===== src/rtl/text_cursor_writer.sv =====
// text_cursor_writer: tracks the text cursor and drives frame RAM writes, blanking each newly entered row.
module text_cursor_writer #(
    parameter int DATA_WIDTH       = 9,
    parameter int ROWS             = 4,
    parameter int COLS             = 32,
    parameter bit CLEAR_ON_NEWLINE = 1'b1
) (
    input  logic                    clk,
    input  logic                    reset,
    input  logic                    in_valid,
    output logic                    in_ready,
    input  logic [DATA_WIDTH-1:0]   in_char,
    input  logic                    in_lang,
    output logic                    we,
    output logic [$clog2(ROWS)-1:0] w_row,
    output logic [$clog2(COLS)-1:0] w_col,
    output logic [DATA_WIDTH-1:0]   din,
    output logic                    langin,
    output logic [$clog2(ROWS)-1:0] cur_row,
    output logic [$clog2(COLS)-1:0] cur_col,
    output logic                    busy
);
    localparam int RW = $clog2(ROWS);
    localparam int CW = $clog2(COLS);
    localparam logic [RW-1:0] MAX_ROW = RW'(ROWS - 1);
    localparam logic [CW-1:0] MAX_COL = CW'(COLS - 1);
    localparam logic [CW:0]   CNT_END = (CW + 1)'(COLS);
    localparam logic [DATA_WIDTH-1:0] C_NUL = DATA_WIDTH'(8'h00);
    localparam logic [DATA_WIDTH-1:0] C_BS  = DATA_WIDTH'(8'h08);
    localparam logic [DATA_WIDTH-1:0] C_LF  = DATA_WIDTH'(8'h0A);
    localparam logic [DATA_WIDTH-1:0] C_CR  = DATA_WIDTH'(8'h0D);

    typedef enum logic {IDLE, CLEAR} state_t;

    state_t                  state, state_n;
    logic [RW-1:0]           row_n, w_row_n;
    logic [CW-1:0]           col_n, w_col_n;
    logic [CW:0]             clr_cnt, cnt_n;
    logic [DATA_WIDTH-1:0]   din_n;
    logic                    we_n, lang_n, busy_n, nl, accept;

    assign in_ready = (state == IDLE) && !reset;
    assign accept   = in_valid && in_ready;

    always_ff @(posedge clk) begin
        if (reset) begin
            state   <= IDLE;
            cur_row <= '0;
            cur_col <= '0;
            clr_cnt <= '0;
            we      <= 1'b0;
            w_row   <= '0;
            w_col   <= '0;
            din     <= '0;
            langin  <= 1'b0;
            busy    <= 1'b0;
        end else begin
            state   <= state_n;
            cur_row <= row_n;
            cur_col <= col_n;
            clr_cnt <= cnt_n;
            we      <= we_n;
            w_row   <= w_row_n;
            w_col   <= w_col_n;
            din     <= din_n;
            langin  <= lang_n;
            busy    <= busy_n;
        end
    end

    // CLEAR lingers one extra count so busy covers the visible cycle of the last blank write
    always_comb begin
        state_n = state;
        row_n   = cur_row;
        col_n   = cur_col;
        cnt_n   = clr_cnt;
        we_n    = 1'b0;
        w_row_n = w_row;
        w_col_n = w_col;
        din_n   = din;
        lang_n  = langin;
        busy_n  = busy;
        nl      = 1'b0;
        if (state == CLEAR) begin
            if (clr_cnt == CNT_END) begin
                state_n = IDLE;
                busy_n  = 1'b0;
            end else begin
                we_n    = 1'b1;
                w_row_n = cur_row;
                w_col_n = clr_cnt[CW-1:0];
                din_n   = '0;
                lang_n  = 1'b0;
                cnt_n   = clr_cnt + 1'b1;
            end
        end else if (accept) begin
            if (in_char == C_CR) begin
                col_n = '0;
            end else if (in_char == C_LF) begin
                nl = 1'b1;
            end else if (in_char == C_BS) begin
                if (cur_col != '0) begin
                    col_n   = cur_col - 1'b1;
                    we_n    = 1'b1;
                    w_row_n = cur_row;
                    w_col_n = cur_col - 1'b1;
                    din_n   = '0;
                    lang_n  = 1'b0;
                end
            end else if (in_char != C_NUL) begin
                we_n    = 1'b1;
                w_row_n = cur_row;
                w_col_n = cur_col;
                din_n   = in_char;
                lang_n  = in_lang;
                col_n   = cur_col + 1'b1;
                nl      = (cur_col == MAX_COL);
            end
        end
        if (nl) begin
            col_n = '0;
            row_n = (cur_row == MAX_ROW) ? '0 : cur_row + 1'b1;
            if (CLEAR_ON_NEWLINE) begin
                state_n = CLEAR;
                busy_n  = 1'b1;
                cnt_n   = '0;
            end
        end
    end
endmodule

===== config.mk =====
export PLATFORM = asap7
export DESIGN_NAME = text_cursor_writer
export DESIGN_NICKNAME = d
export VERILOG_FILES = /design/src/rtl/text_cursor_writer.sv
export SDC_FILE = /design/constraint.sdc
export NUM_CORES = 1
export LEC_CHECK = 0
export ABC_AREA = 1
export BUFFER_PORTS_ARGS = -buffer_cell BUFx2_ASAP7_75t_R
export CAP_MARGIN = 20
export CORE_MARGIN = 0.75
export CORE_UTILIZATION = 57
export CORNER = TC
export CTS_CLUSTER_DIAMETER = 25
export DETAILED_ROUTE_END_ITERATION = 10
export GPL_ROUTABILITY_DRIVEN = 0
export PLACE_DENSITY = 0.81
export SLEW_MARGIN = 20
export SYNTH_ARGS = -nofsm -noshare
export SYNTH_HDL_FRONTEND = slang
export SYNTH_SLANG_ARGS = --single-unit
export TNS_END_PERCENT = 50

===== constraint.sdc =====
# times in ps, capacitances in fF
create_clock -name clk -period 350 [get_ports clk]
set_input_delay 52.5 -clock clk [delete_from_list [all_inputs] [get_ports clk]]
set_output_delay 52.5 -clock clk [all_outputs]
set_load 0.5 [all_outputs]

===== asap7_excerpts/config.mk =====
# Excerpt of asap7/config.mk
# A value set with ?= is a default, which the design's own settings replace.
export DONT_USE_CELLS          = *x1p*_ASAP7* *xp*_ASAP7*
export DONT_USE_CELLS          += SDF* ICG*
export MIN_ROUTING_LAYER       ?= M2
export MIN_CLK_ROUTING_LAYER   ?= M4
export MAX_ROUTING_LAYER       ?= M7

===== asap7_excerpts/tech.lef =====
# Excerpt of asap7/lef/asap7_tech_1x_201209.lef
LAYER M1
  TYPE ROUTING ;
  DIRECTION VERTICAL ;
  PITCH 0.036 ;
  WIDTH 0.018 ;
END M1
LAYER M2
  TYPE ROUTING ;
  DIRECTION HORIZONTAL ;
  WIDTH 0.018 ;
  PITCH 0.045 0.036 ;
END M2
LAYER M3
  TYPE ROUTING ;
  DIRECTION VERTICAL ;
  PITCH 0.036 ;
  WIDTH 0.018 ;
END M3
LAYER M4
  TYPE ROUTING ;
  DIRECTION HORIZONTAL ;
  PITCH 0.048 ;
  WIDTH 0.024 ;
END M4
LAYER M5
  TYPE ROUTING ;
  DIRECTION VERTICAL ;
  PITCH 0.048 ;
  WIDTH 0.024 ;
END M5
LAYER M6
  TYPE ROUTING ;
  DIRECTION HORIZONTAL ;
  PITCH 0.064 ;
  WIDTH 0.032 ;
END M6
LAYER M7
  TYPE ROUTING ;
  DIRECTION VERTICAL ;
  PITCH 0.064 ;
  WIDTH 0.032 ;
  TYPE ROUTING ;
  DIRECTION VERTICAL ;
END M7
# Excerpt of asap7/lef/asap7sc7p5t_28_R_1x_220121a.lef
SITE asap7sc7p5t
  CLASS CORE ;
  SIZE 0.054 BY 0.270 ;
END asap7sc7p5t

===== asap7_excerpts/setRC.tcl =====
# Excerpt of asap7/setRC.tcl
# kohm/um and fF/um, for estimates until the routed wires are extracted.
set_layer_rc -layer M2 -resistance 4.62311E-02 -capacitance 1.84542E-01
set_layer_rc -layer M3 -resistance 3.63251E-02 -capacitance 1.53955E-01
set_layer_rc -layer M4 -resistance 2.03083E-02 -capacitance 1.89434E-01
set_layer_rc -layer M5 -resistance 1.93005E-02 -capacitance 1.71593E-01
set_layer_rc -layer M6 -resistance 1.18619E-02 -capacitance 1.76146E-01
set_layer_rc -layer M7 -resistance 1.25311E-02 -capacitance 1.47030E-01
set_wire_rc -signal -resistance 3.23151E-02 -capacitance 1.73323E-01
set_wire_rc -clock -resistance 5.13971E-02 -capacitance 1.44549E-01

===== asap7_excerpts/cells.lib =====
/* Parts of the Liberty data used for synthesis and timing (excerpt, values as in the source).
   Cells: for some kinds of gate, the type with the most instances after synthesis (run 1). Some
   cells of the worst setup path after layout (run 1) are included. Some of that path's arcs have
   their delay table, in full. Units and nominal conditions, the same in each file, are given once.
   Everything else is left out. */
/* asap7/lib/NLDM/asap7sc7p5t_INVBUF_RVT_TT_nldm_220122.lib.gz */
library (asap7sc7p5t_INVBUF_RVT_TT_nldm_211120) {
  delay_model : table_lookup;
  capacitive_load_unit (1,ff);
  leakage_power_unit : "1pW";
  time_unit : "1ps";
  voltage_unit : "1V";
  input_threshold_pct_fall : 50;
  input_threshold_pct_rise : 50;
  nom_temperature : 25;
  nom_voltage : 0.7;
  output_threshold_pct_fall : 50;
  output_threshold_pct_rise : 50;
  slew_lower_threshold_pct_fall : 10;
  slew_lower_threshold_pct_rise : 10;
  slew_upper_threshold_pct_fall : 90;
  slew_upper_threshold_pct_rise : 90;
  operating_conditions (PVT_0P7V_25C) {
    process : 1;
    temperature : 25;
    voltage : 0.7;
  }
  cell (INVx1_ASAP7_75t_R) {
    area : 0.04374;
    leakage_power () {
      value : 51.1588;
    }
    pin (Y) {
      direction : output;
      function : "!A";
      max_capacitance : 46.08;
    }
    pin (A) {
      direction : input;
      capacitance : 0.619928;
    }
  }
}
/* asap7/lib/NLDM/asap7sc7p5t_SEQ_RVT_TT_nldm_220123.lib */
library (asap7sc7p5t_SEQ_RVT_TT_nldm_220123) {
  lu_table_template (delay_template_7x7) {
    variable_1 : input_net_transition;
    variable_2 : total_output_net_capacitance;
  }
  cell (DFFHQNx1_ASAP7_75t_R) {
    area : 0.2916;
    leakage_power () {
      value : 229.737;
    }
    pin (QN) {
      direction : output;
      function : "IQN";
      max_capacitance : 46.08;
      timing () {
        related_pin : "CLK";
        timing_sense : non_unate;
        timing_type : rising_edge;
        cell_fall (delay_template_7x7) {
          index_1 ("5, 10, 20, 40, 80, 160, 320");
          index_2 ("0.72, 1.44, 2.88, 5.76, 11.52, 23.04, 46.08");
          values ( \
            "45.3965, 50.6291, 58.9449, 71.3712, 92.0028, 130.155, 205.035", \
            "47.1353, 52.3665, 60.6831, 73.1098, 93.7363, 131.906, 206.78", \
            "50.4067, 55.6394, 63.9543, 76.3841, 97.0178, 135.181, 210.049", \
            "56.0443, 61.2689, 69.5821, 82.014, 102.663, 140.816, 215.688", \
            "63.7522, 69.0054, 77.3232, 89.7627, 110.403, 148.556, 223.446", \
            "74.2208, 79.4393, 87.7537, 100.194, 120.85, 159.017, 233.905", \
            "88.24, 93.4425, 101.744, 114.199, 134.848, 173.039, 247.907" \
          );
        }
      }
    }
    pin (CLK) {
      direction : input;
      capacitance : 0.474736;
    }
    pin (D) {
      direction : input;
      capacitance : 0.558822;
    }
    ff (IQN,IQNN) {
      clocked_on : "CLK";
      next_state : "!D";
    }
  }
}
/* asap7/lib/NLDM/asap7sc7p5t_SIMPLE_RVT_TT_nldm_211120.lib.gz */
library (asap7sc7p5t_SIMPLE_RVT_TT_nldm_211120) {
  lu_table_template (delay_template_7x7_x1) {
    variable_1 : input_net_transition;
    variable_2 : total_output_net_capacitance;
  }
  cell (AND2x2_ASAP7_75t_R) {
    area : 0.08748;
    pin (Y) {
      direction : output;
      function : "(A * B)";
      max_capacitance : 92.16;
      timing () {
        related_pin : "B";
        timing_sense : positive_unate;
        timing_type : combinational;
        cell_fall (delay_template_7x7_x1) {
          index_1 ("5, 10, 20, 40, 80, 160, 320");
          index_2 ("1.44, 2.88, 5.76, 11.52, 23.04, 46.08, 92.16");
          values ( \
            "19.0076, 22.1021, 27.4, 37.0981, 55.9564, 93.4625, 168.359", \
            "20.6979, 23.8095, 29.1045, 38.8141, 57.6798, 95.1968, 170.106", \
            "24.3725, 27.4639, 32.7735, 42.4365, 61.305, 98.8263, 173.737", \
            "30.8326, 34.0313, 39.3245, 49.0644, 67.8802, 105.382, 180.273", \
            "39.9316, 43.3393, 48.9381, 58.8166, 77.7734, 115.191, 190.062", \
            "52.7046, 56.5145, 62.5248, 72.6568, 91.5942, 129.17, 203.843", \
            "70.514, 74.9035, 81.5415, 92.181, 111.274, 148.692, 223.792" \
          );
        }
      }
    }
    pin (A) {
      direction : input;
      capacitance : 0.483326;
    }
    pin (B) {
      direction : input;
      capacitance : 0.526322;
    }
  }
  cell (NAND2x1_ASAP7_75t_R) {
    area : 0.08748;
    leakage_power () {
      value : 91.2355;
    }
    pin (Y) {
      direction : output;
      function : "(!A) + (!B)";
      max_capacitance : 46.08;
    }
    pin (A) {
      direction : input;
      capacitance : 0.990183;
    }
    pin (B) {
      direction : input;
      capacitance : 0.990331;
    }
  }
}

# Word level (Yosys, flattened, before mapping)

Index checks and enable logic that the tools add are counted.

Output and inout bits: 27
Register bits: 33

Add/sub/neg operators: 4
Equality and inequality tests: 12
Reductions and logical operators: 15
Multiplexer cells: 56
Bitwise operators: 2

Operator list:

| operator              | number |
|---|---|
| $mux W9               | 8 |
| $mux W5               | 12 |
| $eq A9 B4 Y1 const B  | 3 |
| $mux W1               | 27 |
| $mux W2               | 9 |
| $reduce_bool A9 Y1    | 1 |
| $ne A2 B2 Y1 const B  | 4 |
| $add A6 B1 Y6 const B | 1 |
| $eq A6 B6 Y1 const B  | 1 |
| $ne A3 B2 Y1 const B  | 2 |
| $reduce_and A6 Y1     | 1 |
| $reduce_bool A2 Y1    | 3 |
| $reduce_bool A3 Y1    | 2 |
| $add A5 B1 Y5 const B | 1 |
| $eq A5 B5 Y1 const B  | 1 |
| $reduce_and A5 Y1     | 1 |
| $reduce_bool A5 Y1    | 1 |
| $sub A5 B1 Y5 const B | 1 |
| $reduce_and A2 Y1     | 2 |
| $add A2 B1 Y2 const B | 1 |
| $eq A2 B2 Y1 const B  | 1 |
| $logic_and A1 B1 Y1   | 2 |
| $not A1 Y1            | 2 |
| $reduce_or A2 Y1      | 1 |
| $logic_not A1 Y1      | 1 |

# Depth between registers and ports, before layout

Gate-level depths: netlist (run 1).

Word-level depth: 9
Gate-level depth with buffers: 10
Mapped depth without buffers: 8

# Least setup slack after synthesis (run 1)

Ideal clock, no wire load.

Path type: reg2reg
From: reg cur_col[0]
To: reg w_col[3]
Data required time: 329.7 ps
Setup time: 20.3 ps
Path buffers: 2
Cell stages (with the launch flop): 11
Arrival time: 256.6 ps
Path slack: 73.1 ps
Cell sequence: DFFHQNx1 > BUFx6f > NAND2x2 > NOR2x2 > NAND2x2 > OAI21x1 > AOI21x1 > AOI21x1 > BUFx6f > AND2x4 > NOR2x2

Longest elaborated chain between the ends: 7
Elaborated cells between the ends (all ways): 10

Ends and longest elaborated chain:

| what                   | line | RTL |
|---|---|---|
| start, declared        | 20   | `output logic [$clog2(COLS)-1:0] cur_col,` |
| start signal, assigned | 60   | `cur_col <= col_n;` |
| $sub A5 B1 Y5          | 106  | `w_col_n = cur_col - 1'b1;` |
| $mux W5                | 102  | `if (cur_col != '0) begin` |
| $mux W5                | 101  | `end else if (in_char == C_BS) begin` |
| $mux W5                | 99   | `end else if (in_char == C_LF) begin` |
| $mux W5                | 97   | `if (in_char == C_CR) begin` |
| $mux W5                | 96   | `end else if (accept) begin` |
| $mux W5                | 84   | `if (state == CLEAR) begin` |
| end signal, assigned   | 64   | `w_col <= w_col_n;` |
| end, declared          | 16   | `output logic [$clog2(COLS)-1:0] w_col,` |

Parallel ways exist; a longest one is shown, timed or not. The select of a mux whose other input is x is not followed.
A chain may end at the register's enable or synchronous reset.

# Final worst setup path (run 1)

From: reg cur_col[0]
To: reg w_col[1]

The elaborated chain is that of the path after synthesis.

# Cells and area after synthesis (run 1), for the excerpt's cell types

Cells by type:

| cell type        | number | area (um2) |
|---|---|---|
| INVx1            | 39     | 1.706 |
| NAND2x1          | 37     | 3.237 |
| DFFHQNx1         | 33     | 9.623 |
| AND2x2           | 16     | 1.400 |
| other types (23) | 122    | 14.099 |
| total            | 247    | 30.064 |

# Slew, load and delay along the final worst setup path (run 1)

Loads are pin plus wire capacitance. Wire resistance can move a delay away from a plain table lookup.

Path type: reg2reg
Clock arrival at the launching flip-flop: 52.2 ps

Arcs:

| cell type | arc     | transitions | wire delay to the input (ps) | input transition (ps) | load capacitance (fF) | arc delay (ps) | arrival at the output (ps) |
|---|---|---|---|---|---|---|---|
| DFFHQNx1  | CLK->QN | rise->fall  | 0.0                          | 33.4                  | 5.68                  | 79.4           | 131.5 |
| NAND2x2   | A->Y    | fall->rise  | 0.9                          | 54.5                  | 3.88                  | 31.3           | 163.7 |
| NOR2x2    | B->Y    | rise->fall  | 0.2                          | 33.6                  | 4.29                  | 21.1           | 185.0 |
| NAND2x2   | B->Y    | fall->rise  | 0.2                          | 26.1                  | 2.78                  | 18.3           | 203.6 |
| OAI21x1   | A2->Y   | rise->fall  | 0.2                          | 26.1                  | 1.06                  | 13.2           | 216.9 |
| AOI21x1   | A2->Y   | fall->rise  | 0.1                          | 16.4                  | 3.95                  | 25.9           | 242.9 |
| AOI21x1   | A2->Y   | rise->fall  | 0.3                          | 42.0                  | 1.25                  | 16.2           | 259.4 |
| BUFx6f    | A->Y    | fall->fall  | 0.1                          | 20.2                  | 26.21                 | 32.2           | 291.7 |
| AND2x2    | B->Y    | fall->fall  | 7.5                          | 44.6                  | 1.02                  | 30.9           | 330.2 |
| NOR2x1    | A->Y    | fall->rise  | 0.0                          | 9.5                   | 0.68                  | 10.7           | 340.9 |

Arrival time: 341.0 ps
Data required time: 389.1 ps
Path slack: 48.2 ps

==> out/metrics.csv, run 1 <==
stage,metric,value,unit
critical_path,timing_worst_setup_path_type,flip-flop to flip-flop,
clock_tree,path_clk_slew,33,ps
grt,grt.total_usage,8.17,%
sta,period_minus_slack,302,ps
min_path,hp-class,primary input to flip-flop,
detailed_routing,m3_length,218,microns
floorplanning,core_area,50.8,sq um
grt,first_pass_grt_wire_length,819,microns
detailed_routing,wirelength,460,microns
detailed_routing,ant_nets,0,
grt,grt_max_degree,28,
clock_tree,clk-insertion-delay-late,52,ps
sta,min_period_over_period,86.2,%
yosys,synth-seq-area-share,32.0,%
yosys,synth.top_cells.by_count,"INVx1, NAND2x1, DFFHQNx1",
grt,grt_overflow,0,
detailed_routing,route.vias.total,1998,
cells_and_area,final.fill_count,279,
yosys,netlist.area_leader.share,32.0,%
cells_and_area,final_layout_size_suffix_gt1_share,32.2,%
critical_path,worstSetupStartpointType,flip-flop,
critical_path,crit_path_end,w_col[1],
sta,setup_viol_count_final,0,
detailed_routing,drt_pass1_iterations,2,
yosys,synth_most_common_cell,INVx1,
power_and_ir_drop,irDropWorstVdd,1850,uV
cells_and_area,num-nets-final,301,
detailed_routing,wl_m4,33,microns
critical_path,critical_path.reg2reg.startpoint,cur_col[0],
clock_tree,cts.sinks,33,
detailed_routing,detail_route.iter0.violations,25,
placed_design,place.detailed.hpwl,364,microns
yosys,synth.net_count,260,
clock_tree,cts.repair_timing.setup_buffer_count,0,
yosys,synth.distinct_cells,27,
floorplanning,initial_cell_density_of_the_core,59.2,%
yosys,synthesis.yosys.warnings,1,
yosys,dominant_cell_type_by_area_after_synthesis,DFFHQNx1,
yosys,top_area_cells_in_the_synthesized_netlist,"DFFHQNx1, OAI21x1, NAND2x1, AOI21x1, NOR2x1",
floorplanning,floorplan.die_area,76.8,sq um
critical_path,reg2regPathDepth,9,
critical_path,required,389,ps
job,maxCapViolCount,0,
critical_path,timing.reg2reg.setup_slack,48,ps
detailed_routing,route.detailed.drc,0,
yosys,synth_cells,247,
sta,hold_violations,0,
sta,measured_slew_at_the_worst_slew_check_pin,105,ps
sta,max_freq,3310,MHz
min_path,min_path_cells,3,
yosys,mappedNetlistArea,30.1,sq um
floorplanning,die_width,8.76,microns
yosys,ys.flop_type,DFFHQNx1,
yosys,synth_seq_cells,33,
clock_tree,cts-htree-levels,2,
placed_design,io_buffers,39,
clock_tree,number_of_buffers_added_by_the_clock_tree_synthesis_step,5,
sta,totalNegativeSetupSlack,0,ps
floorplanning,die_h,8.76,microns
detailed_routing,routedLengthm2,189,microns
cells_and_area,areaGrowthSynthToFinish,14.8,%
power_and_ir_drop,power-per-cell-area,6630,nW/um^2
floorplanning,top_level_ports,40,
clock_tree,ctsLongestPathBuffers,2,
detailed_routing,viasPerCell,5.86,
critical_path,worstSetupStartpoint,cur_col[0],
critical_path,setup.worst_path.end_class,flip-flop,
sta,timing.max_slew.rel_slack,67.2,%
cells_and_area,final_core_util,67.9,%
sta,timing_max_transition_violations_final,0,
run_status,result_of_the_run,completed,
yosys,post_syn_area_per_cell,0.122,sq um
floorplanning,rows,26,
yosys,synth_async_sr_flop_share,0,%
critical_path,worst_path_arrival,341,ps
clock_tree,post_cts.resized_instances,0,
clock_tree,cts.hold.buffers_added,0,
detailed_routing,wire_per_inst,1.35,microns
power_and_ir_drop,total_power,0.000229,W
sta,rsz0062_at_grt,no,
sta,fin_worst_skew,4.52,ps
clock_tree,root_buffer,BUFx2,
cells_and_area,antenna-diode-count,0,
power_and_ir_drop,static-leakage-power,31.3,nW
clock_tree,tritoncts,built,
grt,vias_in_the_first_global_route,1952,
critical_path,critPathMaxFanout,27,
critical_path,r2r_end,w_col[1],
## stage by stage
step	setup slack, ps	cell area, sq um	hold slack (ps)	instances
global placement	53.1	33.8	64.9	333
global route	35.1	34.5	16.1	341
CTS	51.7	34.5	17.1	341
detailed placement	52.4	33.8	65.6	333
finish	48.2	34.5	19.2	341
floorplan	73.1	30.1	59.8	247
## sequential cells by signal (all words and copies together), names as in the netlist
register	count
din	9
clr_cnt	6
cur_col	5
w_col	5
cur_row	2
w_row	2
busy	1
langin	1
state	1
we	1
## cell families (layout without fill, tap and decap cells)
family | after synthesis | in the layout | share of synthesized area, %
buffers and inverters | 51 | 93 | 9.65
flip-flops | 33 | 33 | 32.0
AO/OA/AOI/OAI | 52 | 52 | 20.0
AND/OR/NAND/NOR | 102 | 102 | 33.6
XOR/XNOR | 9 | 9 | 4.80
## layout by cell type, fill, tap and decap left out, types with 5 or more instances in the layout
cell      instances
BUFx2            44
INVx1            39
NAND2x1          37
DFFHQNx1         33
OAI21x1          30
NOR2x1           24
AOI21x1          20
AND2x2           16
XOR2x2            7
NOR2x2            5
NAND2x2           5
## layout make-up
class | count | area (sq um) | share of cell area (%)
clock buffer | 6 | 0.569 | 1.65
inverter | 43 | 1.95 | 5.66
tap | 52 | 1.52 | 4.39
sequential | 33 | 9.62 | 27.9
multi-input combinational | 163 | 17.5 | 50.8
clock inverter | 2 | 0.146 | 0.422
timing repair buffer | 42 | 3.16 | 9.17
## worst max-delay path, stage by stage, from the launching register on
cell and delay (ps):
DFFHQNx1 79, NAND2x2 31, NOR2x2 21, NAND2x2 18, OAI21x1 13, AOI21x1 26, AOI21x1 16, BUFx6f 32
AND2x2 31, NOR2x1 11
## how the worst min path moves through the flow
| stage | startpoint | to | slack (ps) |
|---|---|---|---|
| 3_3_place_gp | busy | busy | 65 |
| 5_1_grt | in_char[5] | din[5] | 16 |
| 4_1_cts | in_char[5] | din[5] | 17 |
| 3_5_place_dp | busy | busy | 66 |
| 2_1_floorplan | in_char[0] | din[0] | 60 |
| 6_report | in_char[5] | din[5] | 19 |
## power breakdown
| group | leakage (nW) | internal (W) | switching [W] | total [W] |
|---|---|---|---|---|
| clock network | 0.801 | 0.0000288 | 0.0000407 | 0.0000695 |
| logic | 23.2 | 0.0000178 | 0.0000229 | 0.0000407 |
| registers | 7.33 | 0.000116 | 0.00000228 | 0.000118 |
| total | 31.3 | 0.000163 | 0.0000659 | 0.000229 |
## routing by layer
layer | part of all wire (%) | global-route usage [%] | vias up
M2 | 41 | 18.7 | 1049
M3 | 47 | 15.3 | 82
M4 | 7.2 | 2.84 | 28
M5 | 3.9 | 3.10 | 0
M1 | - | - | 839
M6 | 0 | 0 | 0
M7 | 0 | 0 | -
Power figures use the tool's default switching activity.
==> run 2, diff against run 1 <==
- CELL_PAD_IN_SITES_DETAIL_PLACEMENT: unset -> 0
- CELL_PAD_IN_SITES_GLOBAL_PLACEMENT: unset -> 1
- CORE_UTILIZATION: 57 -> 44
- PLACE_DENSITY: 0.81 -> 0.8
- SKIP_CTS_REPAIR_TIMING: unset -> 1
==> run 2 against run 1 <==
Worst setup slack improved by 4.5 ps. Worst hold slack improved by 1.7 ps. Register-to-register slack improved by 5 ps. Non-clock buffer count rose by 3. Flip-flop and latch count did not move. Count of clock-buffer cells in the layout rose by 2. Critical path depth fell by 1. Largest power group unchanged.
==> out/metrics.csv, run 2 (synthesis gave the netlist of run 1 again) <==
stage,metric,value,unit,change
critical_path,critical_path.reg2reg.startpoint,cur_col[0],,
power_and_ir_drop,gate_power_share,17.1,%,-0.7 points
detailed_routing,route.vias.total,1991,,-0.35%
critical_path,crit_path_end,cur_col[4],,
grt,grt.total_usage,6.78,%,-1.4 points
power_and_ir_drop,pwr-share-seq,49.5,%,-2.3 points
power_and_ir_drop,netSwitchingPower,0.0000639,W,-3.0%
floorplanning,floorplan.die_area,95.4,sq um,+24%
sta,min_period_over_period,84.9,%,-1.3 points
critical_path,timing.reg2reg.setup_slack,53,ps,+5 ps
critical_path,worstSetupStartpoint,cur_col[0],,
floorplanning,rows,30,,+15%
cells_and_area,num-nets-final,304,,+1.0%
grt,vias_in_the_first_global_route,1915,,-1.9%
clock_tree,cts-htree-levels,2,,unchanged
critical_path,critical_path.max_stage_delay,81,ps,about the same
sta,final.hold.worst_slack,20.9,ps,+1.71 ps
detailed_routing,ant_nets,0,,unchanged
critical_path,required,391,ps,+2 ps
cells_and_area,final_layout_size_suffix_gt1_share,32.9,%,+0.70 points
sta,period_minus_slack,297,ps,-4.54 ps
cells_and_area,register_area,9.62,sq um,unchanged
power_and_ir_drop,irDropWorstVdd,1500,uV,-19%
cells_and_area,max_reg_flops,9,,unchanged
clock_tree,tritoncts,built,,
floorplanning,core_area,66.5,sq um,+31%
power_and_ir_drop,switching_share,26.7,%,-2.1 points
critical_path,path_cells,"NOR2x1, NAND2x1, NOR2x1, NAND2x1, OAI21x1, NAND2x2, NAND2x2, AOI21x1",,
min_path,hp-class,primary input to flip-flop,,
placed_design,dp_cell_count,344,,+3.3%
clock_tree,ctsLongestPathBuffers,2,,unchanged
sta,setup_viol_count_final,0,,unchanged
cells_and_area,multi_input_area,17.5,sq um,unchanged
min_path,min_path_cells,3,,unchanged
cells_and_area,most_used_cells_in_the_layout_excluding_fill_and_tap_cells,"BUFx2, INVx1, NAND2x1, DFFHQNx1, OAI21x1",,
clock_tree,clk-insertion-delay-late,51,ps,about the same
cells_and_area,biggestRegsByFlops,"din x9, clr_cnt x6",,
sta,totalNegativeSetupSlack,0,ps,unchanged
sta,measured_slew_at_the_worst_slew_check_pin,106,ps,+1.34 ps
power_and_ir_drop,static-leakage-power,31.8,nW,+1.7%
power_and_ir_drop,clk_pwr_share,33.4,%,+3.0 points
cells_and_area,final_common_cell,BUFx2,,
critical_path,timing.critical_path.slowest_stage_cell,DFFHQNx1,,
placed_design,place.detailed.hpwl,379,microns,+4.0%
floorplanning,initial_cell_density_of_the_core,45.2,%,-14 points
detailed_routing,viasPerCell,5.66,,-3.5%
detailed_routing,route.detailed.drc,0,,unchanged
sta,rsz0062_at_grt,no,,
cells_and_area,antenna-diode-count,0,,unchanged
clock_tree,root_buffer,BUFx2,,
floorplanning,die_width,9.77,microns,+11%
run_status,result_of_the_run,completed,,
cells_and_area,areaGrowthSynthToFinish,16.7,%,
critical_path,timing_worst_setup_path_type,flip-flop to flip-flop,,
sta,timing.max_slew.rel_slack,66.7,%,-0.42 points
detailed_routing,detail_route.iter0.violations,4,,-84%
grt,grt_max_degree,15,,-46%
critical_path,worst_path_arrival,338,ps,-3 ps
placed_design,io_buffers,39,,unchanged
power_and_ir_drop,cellInternalPower,0.000175,W,+7.7%
job,maxCapViolCount,0,,unchanged
sta,hold_violations,0,,unchanged
critical_path,r2r_end,cur_col[4],,
critical_path,critPathMaxFanout,9,,-67%
cells_and_area,layout.cells.non_filler,352,,+3.2%
detailed_routing,drt_pass1_iterations,3,,+1
sta,timing_max_transition_violations_final,0,,unchanged
critical_path,cp_top_family,simple AND/OR/NAND/NOR gates,,
cells_and_area,largest_register,din,,
clock_tree,cts.sinks,33,,unchanged
critical_path,worstSetupStartpointType,flip-flop,,
detailed_routing,wirelength,480,microns,+4.3%
power_and_ir_drop,power-per-cell-area,6820,nW/um^2,+3.0%
detailed_routing,wire_per_inst,1.36,microns,+1.1%
floorplanning,die_h,9.77,microns,+11%
clock_tree,number_of_buffers_added_by_the_clock_tree_synthesis_step,5,,unchanged
cells_and_area,final.fill_count,392,,+41%
critical_path,crit_buf_inv,0,,-1
floorplanning,top_level_ports,40,,unchanged
grt,first_pass_grt_wire_length,842,microns,+2.8%
critical_path,critical_path_depth,8,,-1
sta,fin_worst_skew,3.94,ps,-0.573 ps
critical_path,setup.worst_path.end_class,flip-flop,,
clock_tree,path_clk_slew,32,ps,-2 ps
critical_path,reg2regPathDepth,8,,-1
sta,max_freq,3360,MHz,+1.5%
grt,grt_overflow,0,,unchanged
-- run 2: cell count changes in the layout (fill, tap and decap cells not counted), sizes merged --
cell / change
INV: -2
BUF: +5
-- run 2: how the worst min path moves through the flow --
stage,startpoint,end,slack [ps]
final,in_char[5],din[5],21
after global routing,in_char[5],din[5],17
after CTS,in_char[5],din[5],19
after detailed placement,busy,busy,65
after global placement,busy,busy,65
after floorplan,in_char[0],din[0],60
-- run 2: layer usage --
layer,routed length [microns],vias up,GRT usage (%)
M7,0,-,0
M6,0,0,0
M5,23,0,2.96
M4,31,30,2.57
M3,214,84,12.3
M2,211,1032,15.4
M1,-,845,-
-- run 2: final cells by class --
cell class / count / area share [%]
Multi-Input combinational cell: 163 / 50.0
Sequential cell: 33 / 27.4
Tap cell: 60 / 4.99
Timing Repair Buffer: 45 / 9.60
Clock buffer: 8 / 2.41
Inverter: 43 / 5.57
-- run 2: power groups by stage --
stage | Clock [W] | Sequential [W] | Combinational [W]
detailed placement | 0 | 0.000123 | 0.0000414
floorplan | 0 | 0.000123 | 0.0000325
finish | 0.0000799 | 0.000118 | 0.0000410
global route | 0.0000850 | 0.000119 | 0.0000436
global placement | 0 | 0.000123 | 0.0000414
CTS | 0.0000811 | 0.000119 | 0.0000415
-- run 2: stage by stage --
stage	utilization [%]	setup WS (ps)	cell area [sq um]	total power, W
3_5_place_dp	51.5	51.0	34.2	0.000165
3_3_place_gp	51.5	54.0	34.2	0.000165
6_report	52.8	52.7	35.1	0.000239
2_1_floorplan	-	73.1	30.1	0.000155
5_1_grt	52.8	38.0	35.1	0.000247
4_1_cts	52.8	52.0	35.1	0.000241
-- run 2: worst reg2reg max path: stages, from the launching register on --
cell	delay, ps
DFFHQNx1	81
NOR2x1	35
NAND2x1	25
NOR2x1	19
NAND2x1	18
OAI21x1	16
NAND2x2	31
NAND2x2	38
AOI21x1	24
==> run 3, diff against run 2 <==
- clock period: 350 -> 290 ps (I/O delays scaled with it)
==> run 3 against run 2 <==
Register-to-register slack got worse by 40 ps. Routed wire length is 2.3% lower. Sequential share of layout area shrank 0.53 points. Global-route usage fell by 0.14 points. Total power rose by 35%. Utilization is 1.0 points higher. Flip-flop and latch count unchanged. First-iteration DRC count grew 100%. Count of clock-buffer cells in the layout stayed put. Worst hold slack worse by 10 ps. Critical path depth increased by 1. Maximum frequency rose by 7.3%. Critical path type unchanged. Highest routed layer unchanged.
==> out/metrics.csv, run 3 (synthesis gave the netlist of run 1 again) <==
stage,metric,value,unit,change
power_and_ir_drop,cellInternalPower,0.000243,W,+39%
floorplanning,rows,30,,unchanged
critical_path,cp_top_family,simple AND/OR/NAND/NOR gates,,
clock_tree,path_clk_slew,34,ps,+2 ps
placed_design,io_buffers,39,,unchanged
grt,grt_overflow,0,,unchanged
min_path,hp-class,primary input to flip-flop,,
power_and_ir_drop,switching_share,24.8,%,-1.9 points
detailed_routing,viasPerCell,5.49,,-3.0%
floorplanning,die_h,9.77,microns,unchanged
clock_tree,cts-htree-levels,2,,unchanged
sta,worst_slack,12.9,ps,-39.8 ps
cells_and_area,biggestRegsByFlops,"din x9, clr_cnt x6",,
cells_and_area,areaGrowthSynthToFinish,19.0,%,
detailed_routing,wirelength,469,microns,-2.3%
cells_and_area,num-nets-final,307,,+0.99%
sta,min_period_over_period,95.6,%,+11 points
power_and_ir_drop,static-leakage-power,33.2,nW,+4.2%
job,maxCapViolCount,0,,unchanged
cells_and_area,final_layout_size_suffix_gt1_share,33.6,%,+0.68 points
sta,timing.max_slew.rel_slack,66.6,%,-0.10 points
floorplanning,die_width,9.77,microns,unchanged
detailed_routing,ant_nets,0,,unchanged
floorplanning,initial_cell_density_of_the_core,45.2,%,unchanged
critical_path,worstSetupStartpoint,cur_col[0],,
floorplanning,floorplan.die_area,95.4,sq um,unchanged
detailed_routing,route.vias.total,1948,,-2.2%
placed_design,place.detailed.hpwl,384,microns,+1.4%
cells_and_area,antenna-diode-count,0,,unchanged
power_and_ir_drop,total_power,0.000323,W,+35%
sta,max_freq,3610,MHz,+7.3%
clock_tree,root_buffer,BUFx2,,
critical_path,timing_worst_setup_path_type,flip-flop to flip-flop,,
detailed_routing,route.detailed.drc,0,,unchanged
floorplanning,top_level_ports,40,,unchanged
clock_tree,cts.sinks,33,,unchanged
clock_tree,tritoncts,built,,
critical_path,crit_buf_inv,1,,+1
grt,grt_max_degree,24,,+9
clock_tree,ctsLongestPathBuffers,2,,unchanged
cells_and_area,most_used_cells_in_the_layout_excluding_fill_and_tap_cells,"BUFx2, INVx1, NAND2x1, DFFHQNx1, OAI21x1",,
power_and_ir_drop,clk_pwr_share,40.3,%,+6.9 points
grt,grt.total_usage,6.63,%,-0.14 points
critical_path,setup.worst_path.end_class,flip-flop,,
sta,hold_violations,0,,unchanged
sta,totalNegativeSetupSlack,0,ps,unchanged
clock_tree,clk-insertion-delay-late,52,ps,about the same
sta,fin_worst_skew,4.29,ps,+0.344 ps
critical_path,critPathMaxFanout,23,,+14
power_and_ir_drop,irDropWorstVdd,2880,uV,+92%
run_status,result_of_the_run,completed,,
power_and_ir_drop,pwr-share-seq,44.2,%,-5.3 points
sta,timing_max_transition_violations_final,0,,unchanged
grt,first_pass_grt_wire_length,830,microns,-1.4%
critical_path,required,330,ps,-61 ps
cells_and_area,largest_register,din,,
min_path,min_from,in_char[5],,
sta,setup_viol_count_final,0,,unchanged
sta,period_minus_slack,277,ps,-20.2 ps
detailed_routing,detail_route.iter0.violations,8,,+4
cells_and_area,max_reg_flops,9,,unchanged
critical_path,timing.critical_path.slowest_stage_cell,DFFHQNx1,,
floorplanning,core_area,66.5,sq um,unchanged
critical_path,critical_path.reg2reg.startpoint,cur_col[0],,
power_and_ir_drop,gate_power_share,15.5,%,-1.6 points
cells_and_area,final_common_cell,BUFx2,,
detailed_routing,drt_pass1_iterations,2,,-1
critical_path,worst_path_arrival,317,ps,-21 ps
grt,vias_in_the_first_global_route,1956,,+2.1%
sta,rsz0062_at_grt,no,,
detailed_routing,wire_per_inst,1.32,microns,-3.1%
critical_path,critical_path.max_stage_delay,71,ps,-9 ps
power_and_ir_drop,power-per-cell-area,9040,nW/um^2,+33%
clock_tree,number_of_buffers_added_by_the_clock_tree_synthesis_step,5,,unchanged
placed_design,pre_cts_ws,13.5,ps,-37.5 ps
critical_path,worstSetupStartpointType,flip-flop,,
critical_path,path_cells,"NAND2x2, NOR2x2, NAND2x2, OAI21x1, AOI21x1, AOI21x1, BUFx6f, AND2x2, NOR2x1",,
sta,measured_slew_at_the_worst_slew_check_pin,107,ps,+0.335 ps
power_and_ir_drop,netSwitchingPower,0.0000803,W,+26%
==> run 3: routing by layer <==
metal	GRT usage [%]	up-vias	routed length, microns
M1	-	851	-
M2	15.6	999	208
M3	11.9	68	212
M4	2.32	30	29
M5	2.69	0	19
M6	0	0	0
M7	0	-	0
==> run 3: final timing paths <==
kind / to / slack [ps] / cells after the start
worst min-delay path: din[5] / 11 / 3
worst max-delay path: w_col[2] / 13 / 9
worst min register to register: busy / 63 / 3
worst max register to register: w_col[2] / 13 / 9
==> run 3: power groups by stage <==
stage                     clock, W  sequential, W  combinational [W]
after floorplan                  0       0.000148          0.0000392
after global placement           0       0.000149          0.0000506
after detailed placement         0       0.000149          0.0000509
after CTS                 0.000132       0.000143          0.0000510
after global routing      0.000136       0.000143          0.0000536
final                     0.000130       0.000143          0.0000502
==> run 3: layout make-up <==
type | count | area (sq um)
Multi-Input combinational cell | 163 | 17.5
Timing Repair Buffer | 48 | 3.69
Sequential cell | 33 | 9.62
Inverter | 43 | 1.95
Fill cell | 393 | 30.7
Tap cell | 60 | 1.75
Clock buffer | 8 | 1.21
==> run 3: metrics by stage <==
step / cells / instance area, sq um / util (%) / hold slack, ps
6_report: 355 / 35.8 / 53.8 / 10.7
5_1_grt: 355 / 35.8 / 53.8 / 6.58
4_1_cts: 355 / 35.8 / 53.8 / 9.29
3_5_place_dp: 347 / 34.6 / 52.0 / 64.5
3_3_place_gp: 347 / 34.6 / 52.0 / 65.3
2_1_floorplan: 247 / 30.1 / - / 50.8
==> run 3: tightest hold or removal path: stages <==
cell and delay [ps]:
BUFx2 17, NAND2x1 13, OAI21x1 8
